## src/rtl/mac_array4_if.sv

```systemverilog
// Bus bundle for mac_array4: A/B term inputs, start pulse, dot-product results and schedule outputs.
// The master side drives terms and start; the slave side (the MAC array) returns results.
interface mac_array4_if;
  logic               start;
  logic signed [7:0]  a_in;
  logic signed [7:0]  b_in1;
  logic signed [7:0]  b_in2;
  logic signed [7:0]  b_in3;
  logic signed [7:0]  b_in4;
  logic signed [18:0] mac_out1;
  logic signed [18:0] mac_out2;
  logic signed [18:0] mac_out3;
  logic signed [18:0] mac_out4;
  logic               out_valid;
  logic [10:0]        clock_count;
  logic               busy;
  logic               done;

  modport master (
    output start, a_in, b_in1, b_in2, b_in3, b_in4,
    input  mac_out1, mac_out2, mac_out3, mac_out4, out_valid, clock_count, busy, done
  );

  modport slave (
    input  start, a_in, b_in1, b_in2, b_in3, b_in4,
    output mac_out1, mac_out2, mac_out3, mac_out4, out_valid, clock_count, busy, done
  );
endinterface

```

## src/rtl/mac_array4.sv

```systemverilog
// Four-lane signed MAC: broadcast A element times per-lane B element, DOT_LEN-term dot products,
// plus the clock_count schedule that the downstream serializer keys its slots to.
//
// state   | meaning
// --------+-----------------------------------------------------------
// S_IDLE  | waiting for start; inputs ignored, clock_count holds
// S_RUN   | sampling one term per cycle, publishing every DOT_LEN terms
// S_DRAIN | clock_count keeps counting DRAIN cycles for downstream flush
module mac_array4 #(
  parameter int DOT_LEN    = 8,
  parameter int NUM_GROUPS = 16,
  parameter int DRAIN      = 8
) (
  input  logic        clk,
  input  logic        rst_n,
  mac_array4_if.slave bus
);
  localparam int TW = $clog2(DOT_LEN);
  localparam int GW = $clog2(NUM_GROUPS);
  localparam int DW = $clog2(DRAIN + 1);

  typedef enum logic [1:0] {S_IDLE, S_RUN, S_DRAIN} state_t;

  state_t             state_q, state_d;
  logic signed [18:0] acc_q [4];
  logic signed [18:0] acc_d [4];
  logic signed [18:0] mac_q [4];
  logic signed [18:0] mac_d [4];
  logic signed [15:0] p16   [4];
  logic signed [18:0] prod  [4];
  logic signed [7:0]  b_lane[4];
  logic [TW-1:0]      term_q, term_d;
  logic [GW-1:0]      grp_q, grp_d;
  logic [DW-1:0]      drain_q, drain_d;
  logic [10:0]        cc_q, cc_d;
  logic               valid_q, valid_d;
  logic               done_q, done_d;

  assign b_lane[0] = bus.b_in1;
  assign b_lane[1] = bus.b_in2;
  assign b_lane[2] = bus.b_in3;
  assign b_lane[3] = bus.b_in4;

  // 8x8 signed product always fits 16 bits; sign-extend to accumulator width
  always_comb begin
    for (int i = 0; i < 4; i++) begin
      p16[i]  = 16'(bus.a_in) * 16'(b_lane[i]);
      prod[i] = 19'(p16[i]);
    end
  end

  always_comb begin
    state_d = state_q;
    acc_d   = acc_q;
    mac_d   = mac_q;
    term_d  = term_q;
    grp_d   = grp_q;
    drain_d = drain_q;
    cc_d    = cc_q;
    valid_d = 1'b0;
    done_d  = done_q;
    case (state_q)
      S_IDLE: begin
        if (bus.start) begin
          state_d = S_RUN;
          cc_d    = '0;
          term_d  = '0;
          grp_d   = '0;
          done_d  = 1'b0;
          for (int i = 0; i < 4; i++) acc_d[i] = '0;
        end
      end
      S_RUN: begin
        cc_d = cc_q + 11'd1;
        if (term_q == TW'(DOT_LEN - 1)) begin
          for (int i = 0; i < 4; i++) begin
            mac_d[i] = acc_q[i] + prod[i];
            acc_d[i] = '0;
          end
          term_d  = '0;
          valid_d = 1'b1;
          if (grp_q == GW'(NUM_GROUPS - 1)) begin
            state_d = S_DRAIN;
            drain_d = DW'(DRAIN - 1);
          end else begin
            grp_d = grp_q + GW'(1);
          end
        end else begin
          for (int i = 0; i < 4; i++) acc_d[i] = acc_q[i] + prod[i];
          term_d = term_q + TW'(1);
        end
      end
      S_DRAIN: begin
        cc_d = cc_q + 11'd1;
        if (drain_q == '0) begin
          state_d = S_IDLE;
          done_d  = 1'b1;
        end else begin
          drain_d = drain_q - DW'(1);
        end
      end
      default: state_d = S_IDLE;
    endcase
  end

  always_ff @(posedge clk or negedge rst_n) begin
    if (!rst_n) begin
      state_q <= S_IDLE;
      for (int i = 0; i < 4; i++) begin
        acc_q[i] <= '0;
        mac_q[i] <= '0;
      end
      term_q  <= '0;
      grp_q   <= '0;
      drain_q <= '0;
      cc_q    <= '0;
      valid_q <= 1'b0;
      done_q  <= 1'b0;
    end else begin
      state_q <= state_d;
      acc_q   <= acc_d;
      mac_q   <= mac_d;
      term_q  <= term_d;
      grp_q   <= grp_d;
      drain_q <= drain_d;
      cc_q    <= cc_d;
      valid_q <= valid_d;
      done_q  <= done_d;
    end
  end

  assign bus.mac_out1    = mac_q[0];
  assign bus.mac_out2    = mac_q[1];
  assign bus.mac_out3    = mac_q[2];
  assign bus.mac_out4    = mac_q[3];
  assign bus.out_valid   = valid_q;
  assign bus.clock_count = cc_q;
  assign bus.busy        = (state_q == S_RUN) || (state_q == S_DRAIN);
  assign bus.done        = done_q;
endmodule

```

## src/flat_wrapper.sv

```systemverilog
// flat-port wrapper written by rule: the top's interface ports become plain ports
module mac_array4_flat 
#(
  parameter int DOT_LEN    = 8,
  parameter int NUM_GROUPS = 16,
  parameter int DRAIN      = 8
)
  (clk, rst_n, bus_start, bus_a_in, bus_b_in1, bus_b_in2, bus_b_in3, bus_b_in4, bus_mac_out1, bus_mac_out2, bus_mac_out3, bus_mac_out4, bus_out_valid, bus_clock_count, bus_busy, bus_done);
  mac_array4_if bus_i ();
  input  logic clk;
  input  logic rst_n;
  input wire logic [$bits(bus_i.start)-1:0] bus_start;
  input wire logic [$bits(bus_i.a_in)-1:0] bus_a_in;
  input wire logic [$bits(bus_i.b_in1)-1:0] bus_b_in1;
  input wire logic [$bits(bus_i.b_in2)-1:0] bus_b_in2;
  input wire logic [$bits(bus_i.b_in3)-1:0] bus_b_in3;
  input wire logic [$bits(bus_i.b_in4)-1:0] bus_b_in4;
  output wire logic [$bits(bus_i.mac_out1)-1:0] bus_mac_out1;
  output wire logic [$bits(bus_i.mac_out2)-1:0] bus_mac_out2;
  output wire logic [$bits(bus_i.mac_out3)-1:0] bus_mac_out3;
  output wire logic [$bits(bus_i.mac_out4)-1:0] bus_mac_out4;
  output wire logic [$bits(bus_i.out_valid)-1:0] bus_out_valid;
  output wire logic [$bits(bus_i.clock_count)-1:0] bus_clock_count;
  output wire logic [$bits(bus_i.busy)-1:0] bus_busy;
  output wire logic [$bits(bus_i.done)-1:0] bus_done;
  assign bus_i.start = bus_start;
  assign bus_i.a_in = bus_a_in;
  assign bus_i.b_in1 = bus_b_in1;
  assign bus_i.b_in2 = bus_b_in2;
  assign bus_i.b_in3 = bus_b_in3;
  assign bus_i.b_in4 = bus_b_in4;
  assign bus_mac_out1 = bus_i.mac_out1;
  assign bus_mac_out2 = bus_i.mac_out2;
  assign bus_mac_out3 = bus_i.mac_out3;
  assign bus_mac_out4 = bus_i.mac_out4;
  assign bus_out_valid = bus_i.out_valid;
  assign bus_clock_count = bus_i.clock_count;
  assign bus_busy = bus_i.busy;
  assign bus_done = bus_i.done;
  mac_array4 #(.DOT_LEN(DOT_LEN), .NUM_GROUPS(NUM_GROUPS), .DRAIN(DRAIN)) u_core (.clk(clk), .rst_n(rst_n), .bus(bus_i));
endmodule
```

## config.mk

```make
export PLATFORM = ihp-sg13g2
export DESIGN_NAME = mac_array4_flat
export DESIGN_NICKNAME = d
export VERILOG_FILES = /design/src/rtl/mac_array4_if.sv /design/src/rtl/mac_array4.sv /design/src/flat_wrapper.sv
export SDC_FILE = /design/constraint.sdc
export NUM_CORES = 1
export LEC_CHECK = 0
export CAP_MARGIN = 20
export CELL_PAD_IN_SITES_DETAIL_PLACEMENT = 1
export CELL_PAD_IN_SITES_GLOBAL_PLACEMENT = 2
export CORE_ASPECT_RATIO = 0.5
export CORE_UTILIZATION = 41
export DETAILED_ROUTE_END_ITERATION = 16
export DONT_BUFFER_PORTS = 1
export PLACE_DENSITY = 0.83
export SLEW_MARGIN = 20
export SYNTH_ARGS = -nofsm -noshare
export SYNTH_HDL_FRONTEND = slang
export SYNTH_SLANG_ARGS = --single-unit
export TNS_END_PERCENT = 1
```

## constraint.sdc

```tcl
create_clock -name clk -period 4.6 [get_ports clk]
set_clock_uncertainty 0.15 [all_clocks]
set_input_delay 0.92 -clock clk [delete_from_list [all_inputs] [get_ports clk]]
set_output_delay 0.92 -clock clk [all_outputs]
set_load 0.1 [all_outputs]
```

==> results of run 1 <==
[per-layer routing]
metal	wire, um	vias to the layer above	GRT usage, %	part of all wire, %
Metal1	-	12100	-	-
Metal2	54600	11000	23.5	53
Metal3	46300	346	16.3	45
Metal4	2250	0	0.117	2.2
Metal5	0	-	0	0
[final cells by class]
cell class	count	area share, %
Clock inverter	14	0.173
Multi-Input combinational cell	3091	71.1
Inverter	102	1.26
Sequential cell	178	19.8
Clock buffer	49	5.05
Timing Repair Buffer	155	2.62
[state kept, by name (all words and copies together), names as in the netlist]
signal	count
u_core.bus.mac_out3	19
u_core.bus.mac_out4	19
u_core.grp_q	4
u_core.bus.out_valid	1
u_core.bus.clock_count	11
u_core.drain_q	4
u_core.bus.mac_out1	19
u_core.term_q	3
u_core.bus.done	1
u_core.bus.mac_out2	19
u_core.state_q	2
u_core.acc_q	76
[placed cells by master (no fill, tap or decap), types with 83 or more instances in the layout]
cell      netlist  final
a21oi_1       247    247
xnor2_1       509    509
o21ai_1       519    519
dfrbpq_1      178    178
nand2b_1       93     93
nand2_1       627    626
nor2_1        257    257
xor2_1        152    152
buf_1         325    150
nand3_1        83     83
inv_1         102    116
and2_1         92     92
[repair_timing]
action,CTS,global route
gates resized for setup,0,2
endpoints found under the hold margin,0,0
endpoints found under the setup margin,0,7
setup buffers,0,16
[how the worst min path moves through the flow]
stage / startpoint / end / slack [ns] / cells after the start
after floorplan: u_core.drain_q[3] / u_core.drain_q[3] / 0.10 / 1
after global placement: u_core.drain_q[3] / u_core.drain_q[3] / 0.12 / 1
after global routing: u_core.drain_q[3] / u_core.drain_q[3] / 0.15 / 1
after detailed placement: u_core.drain_q[3] / u_core.drain_q[3] / 0.11 / 1
after CTS: u_core.drain_q[3] / u_core.drain_q[3] / 0.12 / 1
final: u_core.drain_q[3] / u_core.drain_q[3] / 0.12 / 1
[cells by family after synthesis]
group | Yosys count
flops | 178
mux | 35
simple gates | 1447
compound gates | 948
buf+inv | 541
xor+xnor | 661
[critical path, stage by stage]
cell	delay, ns
and2_1	0.11
xnor2_1	0.10
xor2_1	0.19
xnor2_1	0.21
or4_1	0.14
nand3_1	0.16
a221oi_1	0.28
nor2_1	0.13
a21oi_1	0.19
nor3_1	0.13
nor4_1	0.18
a221oi_1	0.11
buf_2	0.11
a22oi_1	0.13
buf_2	0.13
nand2_1	0.05
a221oi_1	0.16
a21o_1	0.14
a21oi_2	0.11
o21ai_1	0.16
a21o_1	0.14
a22oi_1	0.08
xnor2_1	0.14
o21ai_1	0.09
[stage by stage]
step,TNS [ns],hold slack [ns]
after floorplan,0,0.105
after global placement,-0.0522,0.116
after detailed placement,-0.647,0.115
after CTS,0,0.124
after global routing,-0.0398,0.146
final,0,0.122
==> metrics, run 1 <==
first-pass GRT wire length=162000 um; Area after DPL=around 42000 sq um; Period minus WS final=4.27 ns; Nets=3620; Total Wirelength=~100000 um; post-synth net total=about 3.9k; max-fanout violation count=1; final setup vio count=0; Final GP Congestion=0.473; hold buffer count at CTS=0; Reg2Reg Capture Point=u_core.bus.mac_out2[18]; Crit. End Element=flip-flop; Main synth FF type=dfrbpq_1; Mapped Cells=3810; most common cell in the netlist=nand2_1; largest cells by area after synthesis=dfrbpq_1, xnor2_1, o21ai_1, nand2_1, buf_1; Worst Tran Pin Value=just under 0.7 ns; syn_area_per_cell=11.7 sq um; Place WS=-0.174 ns; vias in the first global route=24.0k; total congestion overflow=0; Hold Vio Cnt, Final=0; max_slew headroom=72.8%; H-tree depth=5; top post-synthesis cells by count=nand2_1, o21ai_1, xnor2_1; TritonCTS clock tree=done; Compound-Gate Fraction of Synth Area=between 20% and 30%; drt first pass iters=5; Reg2Reg Depth=24; dpl hpwl=78200 um; Die Area=134000 sq um; I/O Buffers=0; Synth top area share=around a fifth; area grow syn2layout=-1.08%; detail-routed via count per cell=6.53; number of routed nets with antenna violations=0; drt drc=0; Core Util, Final=approximately 41%; pin count of the biggest net entering global routing=179; Critical Path End=u_core.bus.mac_out2[18]; DR iter-0 viols=approximately 1.2k; Final Slew Violations=0; area leader, netlist=dfrbpq_1; CTS buffer count=between 40 and 50; Final Non-Filler Cells=3589; clock root buffer master=buf_16; mux contribution to synthesized area=1.43%; all-layer global routing usage=9.82%; Critical Path Fanout Max=73; xor/xnor share of the synthesized area=21.6%; area of the multi-input gates=31300 sq um; # rows=61; R2R Path Start=u_core.acc_q[39]; Starting Density=41.5%; Reg2Reg Setup Slack=0.74 ns; cell area after layout=44000 sq um; final worst path period share=92.8%; Max Cap Viol=0; largest family of logic cells by synthesized area=simple AND/OR/NAND/NOR gates; Setup Crit Path Kind=input pin to flip-flop; failing checks=fanout limit; placed cell count=3510; Die X=501 um; simple-gate area share of the yosys netlist=26.6%; post-synth cell types=35; Mapped Area=around 45000 sq um; Via Count=approximately 23k; flop and latch count out of synthesis=between 150 and 200; final worst setup slack=0.329 ns; worst-skew pair later-pin latency=0.32 ns; Seq/Total Area, Yosys=19.6%; initial antenna violation count=0; share of layout cells above drive strength 1=1.92%; Tap Count=0; critical path required time=4.63 ns; I/O Pins=between 100 and 150; outcome=finished, violations left; core area=about 110000 sq um; CP arrival=4.30 ns; FMAX=234 MHz; Worst setup SP type=input pin; Sink Count=178; worst hold path type=flip-flop to flip-flop; die height=268 um; filler instances=8063; clock slew at reported path FFs=0.02 ns; diode count=0; CP startpoint=bus_a_in[2]; synth warn=1; Max clock buf depth=3; WL/cell=28.7 um; flip-flop and latch area=between 8000 and 9000 sq um
Power of run 1 is left out: the tool's default activity adds up to more than one toggle a clock period on the data nets, which glitch-free logic cannot reach.
==> run 2, diff against run 1 <==
--- a/config.mk
+++ b/config.mk
@@ -5,13 +5,13 @@
 export SDC_FILE = /design/constraint.sdc
 export NUM_CORES = 1
 export LEC_CHECK = 0
+export BUFFER_PORTS_ARGS = -buffer_cell sg13g2_buf_2
 export CAP_MARGIN = 20
 export CELL_PAD_IN_SITES_DETAIL_PLACEMENT = 1
 export CELL_PAD_IN_SITES_GLOBAL_PLACEMENT = 2
 export CORE_ASPECT_RATIO = 0.5
-export CORE_UTILIZATION = 41
+export CORE_UTILIZATION = 40
 export DETAILED_ROUTE_END_ITERATION = 16
-export DONT_BUFFER_PORTS = 1
 export PLACE_DENSITY = 0.83
 export SLEW_MARGIN = 20
 export SYNTH_ARGS = -nofsm -noshare
==> run 2 against run 1 <==
First-iteration DRC count up 4.4%. Register-to-register slack better by 0.05 ns. Critical endpoint is now u_core.bus.mac_out1[18]. Wire length grew 4.1%. Maximum frequency fell by 3.4%. The flow still finishes with violations (fanout limit). Largest cell class unchanged.
==> metrics, run 2 (same netlist as run 1, synthesis figures left out) <==
outcome=finished, violations left; failing checks=fanout limit; slowest stage delay, CP=0.33 ns; worst hold path type=flip-flop to flip-flop; Crit path max-delay family=compound AO/OA/AOI/OAI gates; first-pass GRT wire length=168000 um; P_int=10.1 mW; die height=271 um; routed length on Metal4=2200 um; Starting Density=40.3%; Worst setup SP type=input pin; most used cell along the critical path=o21ai_1; clock root buffer master=buf_16; Max VDD drop=roughly 0.049 V; RSZ-0062 raised after global routing=true; Final Slew Violations=0; clock slew at reported path FFs=0.02 ns; final setup vio count=0; Final Non-Filler Cells=slightly above 4k; all-layer global routing usage=9.92%; I/O Buffers=132; placed cell count=3979; detail-routed via count per cell=6.16; number of routed nets with antenna violations=0; Worst Tran Pin Value=~0.49 ns; CTS buffer count=49; most frequent cells in the layout=nand2_1, o21ai_1, xnor2_1; WL/cell=around 26 um; share of layout cells above drive strength 1=6.69%; vias in the first global route=25.6k; initial antenna violation count=0; dpl hpwl=87500 um; pin count of the biggest net entering global routing=17; filler instances=8428; # rows=62; slowest CP cell=a221oi_1; drt drc=0; Die Area=137000 sq um; Die X=507 um; max reg flops=76; CP arrival=4.45 ns; CP Buf/Inv Count=5; DR iter-0 viols=about 1.3k; TritonCTS clock tree=done; area grow syn2layout=8.21%; worst-skew pair later-pin latency=0.31 ns; Crit. End Element=flip-flop; Max clock buf depth=3; H-tree depth=5; Tap Count=0; Nets=4111; Via Count=25.1k; I/O Pins=roughly 130; Seq pwr share=21.0%; critical path required time=4.63 ns; diode count=0; Total Wirelength=~110000 um; Critical Path Fanout Max=8; switch share=47.5%; max_slew headroom=80.5%; Hold Vio Cnt, Final=0; Period minus WS final=~4.4 ns; final worst path period share=96.1%; Core Util, Final=around 44%; clock share of power=~12%; PD cells=approximately 400 nW/um^2; Pleak=3710 nW; WL Metal2=57800 um; Gate power share=67.4%; largest reg by FF count=u_core.acc_q; total congestion overflow=0; commonest non-fill, non-tap cell in the layout=nand2_1; drt first pass iters=5; FMAX=226 MHz; core area=110000 sq um; Max Cap Viol=0; DR WL Metal3=about 47000 um; Setup Crit Path Kind=input pin to flip-flop; Switch Pwr=9.10 mW; Sink Count=178; max-fanout violation count=1; Final GP Congestion=0.474
==> run 2: cell types whose count changed in the layout (fill, tap and decap cells not counted) <==
cell     before  now
nor3_2        1    3
a21oi_1     247  243
nor2b_1      72   71
buf_1       150  445
nor3_1       50   48
nor2b_2       0    1
inv_2         0    1
inv_1       116  115
a21oi_2       5    9
buf_2         3  185
buf_4         1    4
buf_8         1   12
==> run 2: timing repair <==
action | in CTS | in global routing
resized for setup | 0 | 15
setup buffers | 0 | 38
setup endpoints to repair | 0 | 16
hold buffers | 0 | 0
==> run 2: final cells by class <==
class	count	area (sq um)	share of cell area, %
clock buffer	49	2220	4.61
inverter	102	557	1.16
clock inverter	14	76.2	0.158
sequential	178	8720	18.1
multi-input combinational	3091	31300	65.1
timing repair buffer	646	5250	10.9
==> run 2: per-layer routing <==
layer	global-route usage (%)	vias up	part of all wire [%]
Metal1	-	13100	-
Metal2	24.4	11600	54
Metal3	16.0	362	44
Metal4	0.111	0	2.1
Metal5	0	-	0
==> run 2: per-stage QoR <==
step / cell area (sq um) / TNS [ns] / setup WS [ns] / power [mW] / hold slack, ns
6_report: 48200 / 0 / 0.179 / 19.2 / 0.120
5_1_grt: 48200 / -0.703 / -0.147 / 20.7 / 0.143
4_1_cts: 47800 / 0 / 0.189 / 19.0 / 0.126
3_5_place_dp: 45500 / -1.07 / -0.150 / 16.7 / 0.123
3_3_place_gp: 45500 / -0.0270 / -0.0144 / 16.2 / 0.116
2_1_floorplan: 44500 / 0 / 0.308 / 13.9 / 0.105
==> run 2: path summary, 6_finish.rpt <==
| kind | from | cells after the start | to | slack, ns |
|---|---|---|---|---|
| max reg2reg | u_core.acc_q[46] | 24 | u_core.acc_q[56] | 0.79 |
| max | bus_a_in[2] | 26 | u_core.bus.mac_out1[18] | 0.18 |
| min | u_core.drain_q[3] | 1 | u_core.drain_q[3] | 0.12 |
| min in group asynchronous | rst_n | 1 | u_core.acc_q[8] | 0.76 |
| min reg2reg | u_core.drain_q[3] | 1 | u_core.drain_q[3] | 0.12 |
| max in group asynchronous | rst_n | 5 | u_core.bus.mac_out2[11] | 2.58 |
==> run 2: power groups by stage <==
stage,Sequential [mW],Combinational [mW],Clock (mW)
floorplan,4.88,8.99,0
detailed placement,4.05,12.6,0
global placement,4.03,12.2,0
global route,4.12,14.3,2.31
CTS,4.04,12.8,2.23
finish,4.03,12.9,2.21
==> run 2: worst reg2reg max path: stages (launching register included) <==
cell and delay (ns):
dfrbpq_1 0.24, nor2b_1 0.11, o21ai_1 0.12, a21oi_1 0.11
o21ai_1 0.24, a22oi_1 0.21, a21oi_1 0.19, xnor2_1 0.15
xnor2_1 0.20, xnor2_1 0.21, nand3b_1 0.12, o21ai_1 0.07
a221oi_1 0.15, buf_2 0.12, a22oi_1 0.09, buf_1 0.10
nor2_2 0.10, a221oi_1 0.12, a21o_1 0.16, a221oi_1 0.21
nand2b_1 0.12, a21oi_1 0.07, a22oi_1 0.13, xnor2_1 0.12
o21ai_1 0.09
No activity file was read; power rests on OpenSTA's default activity.
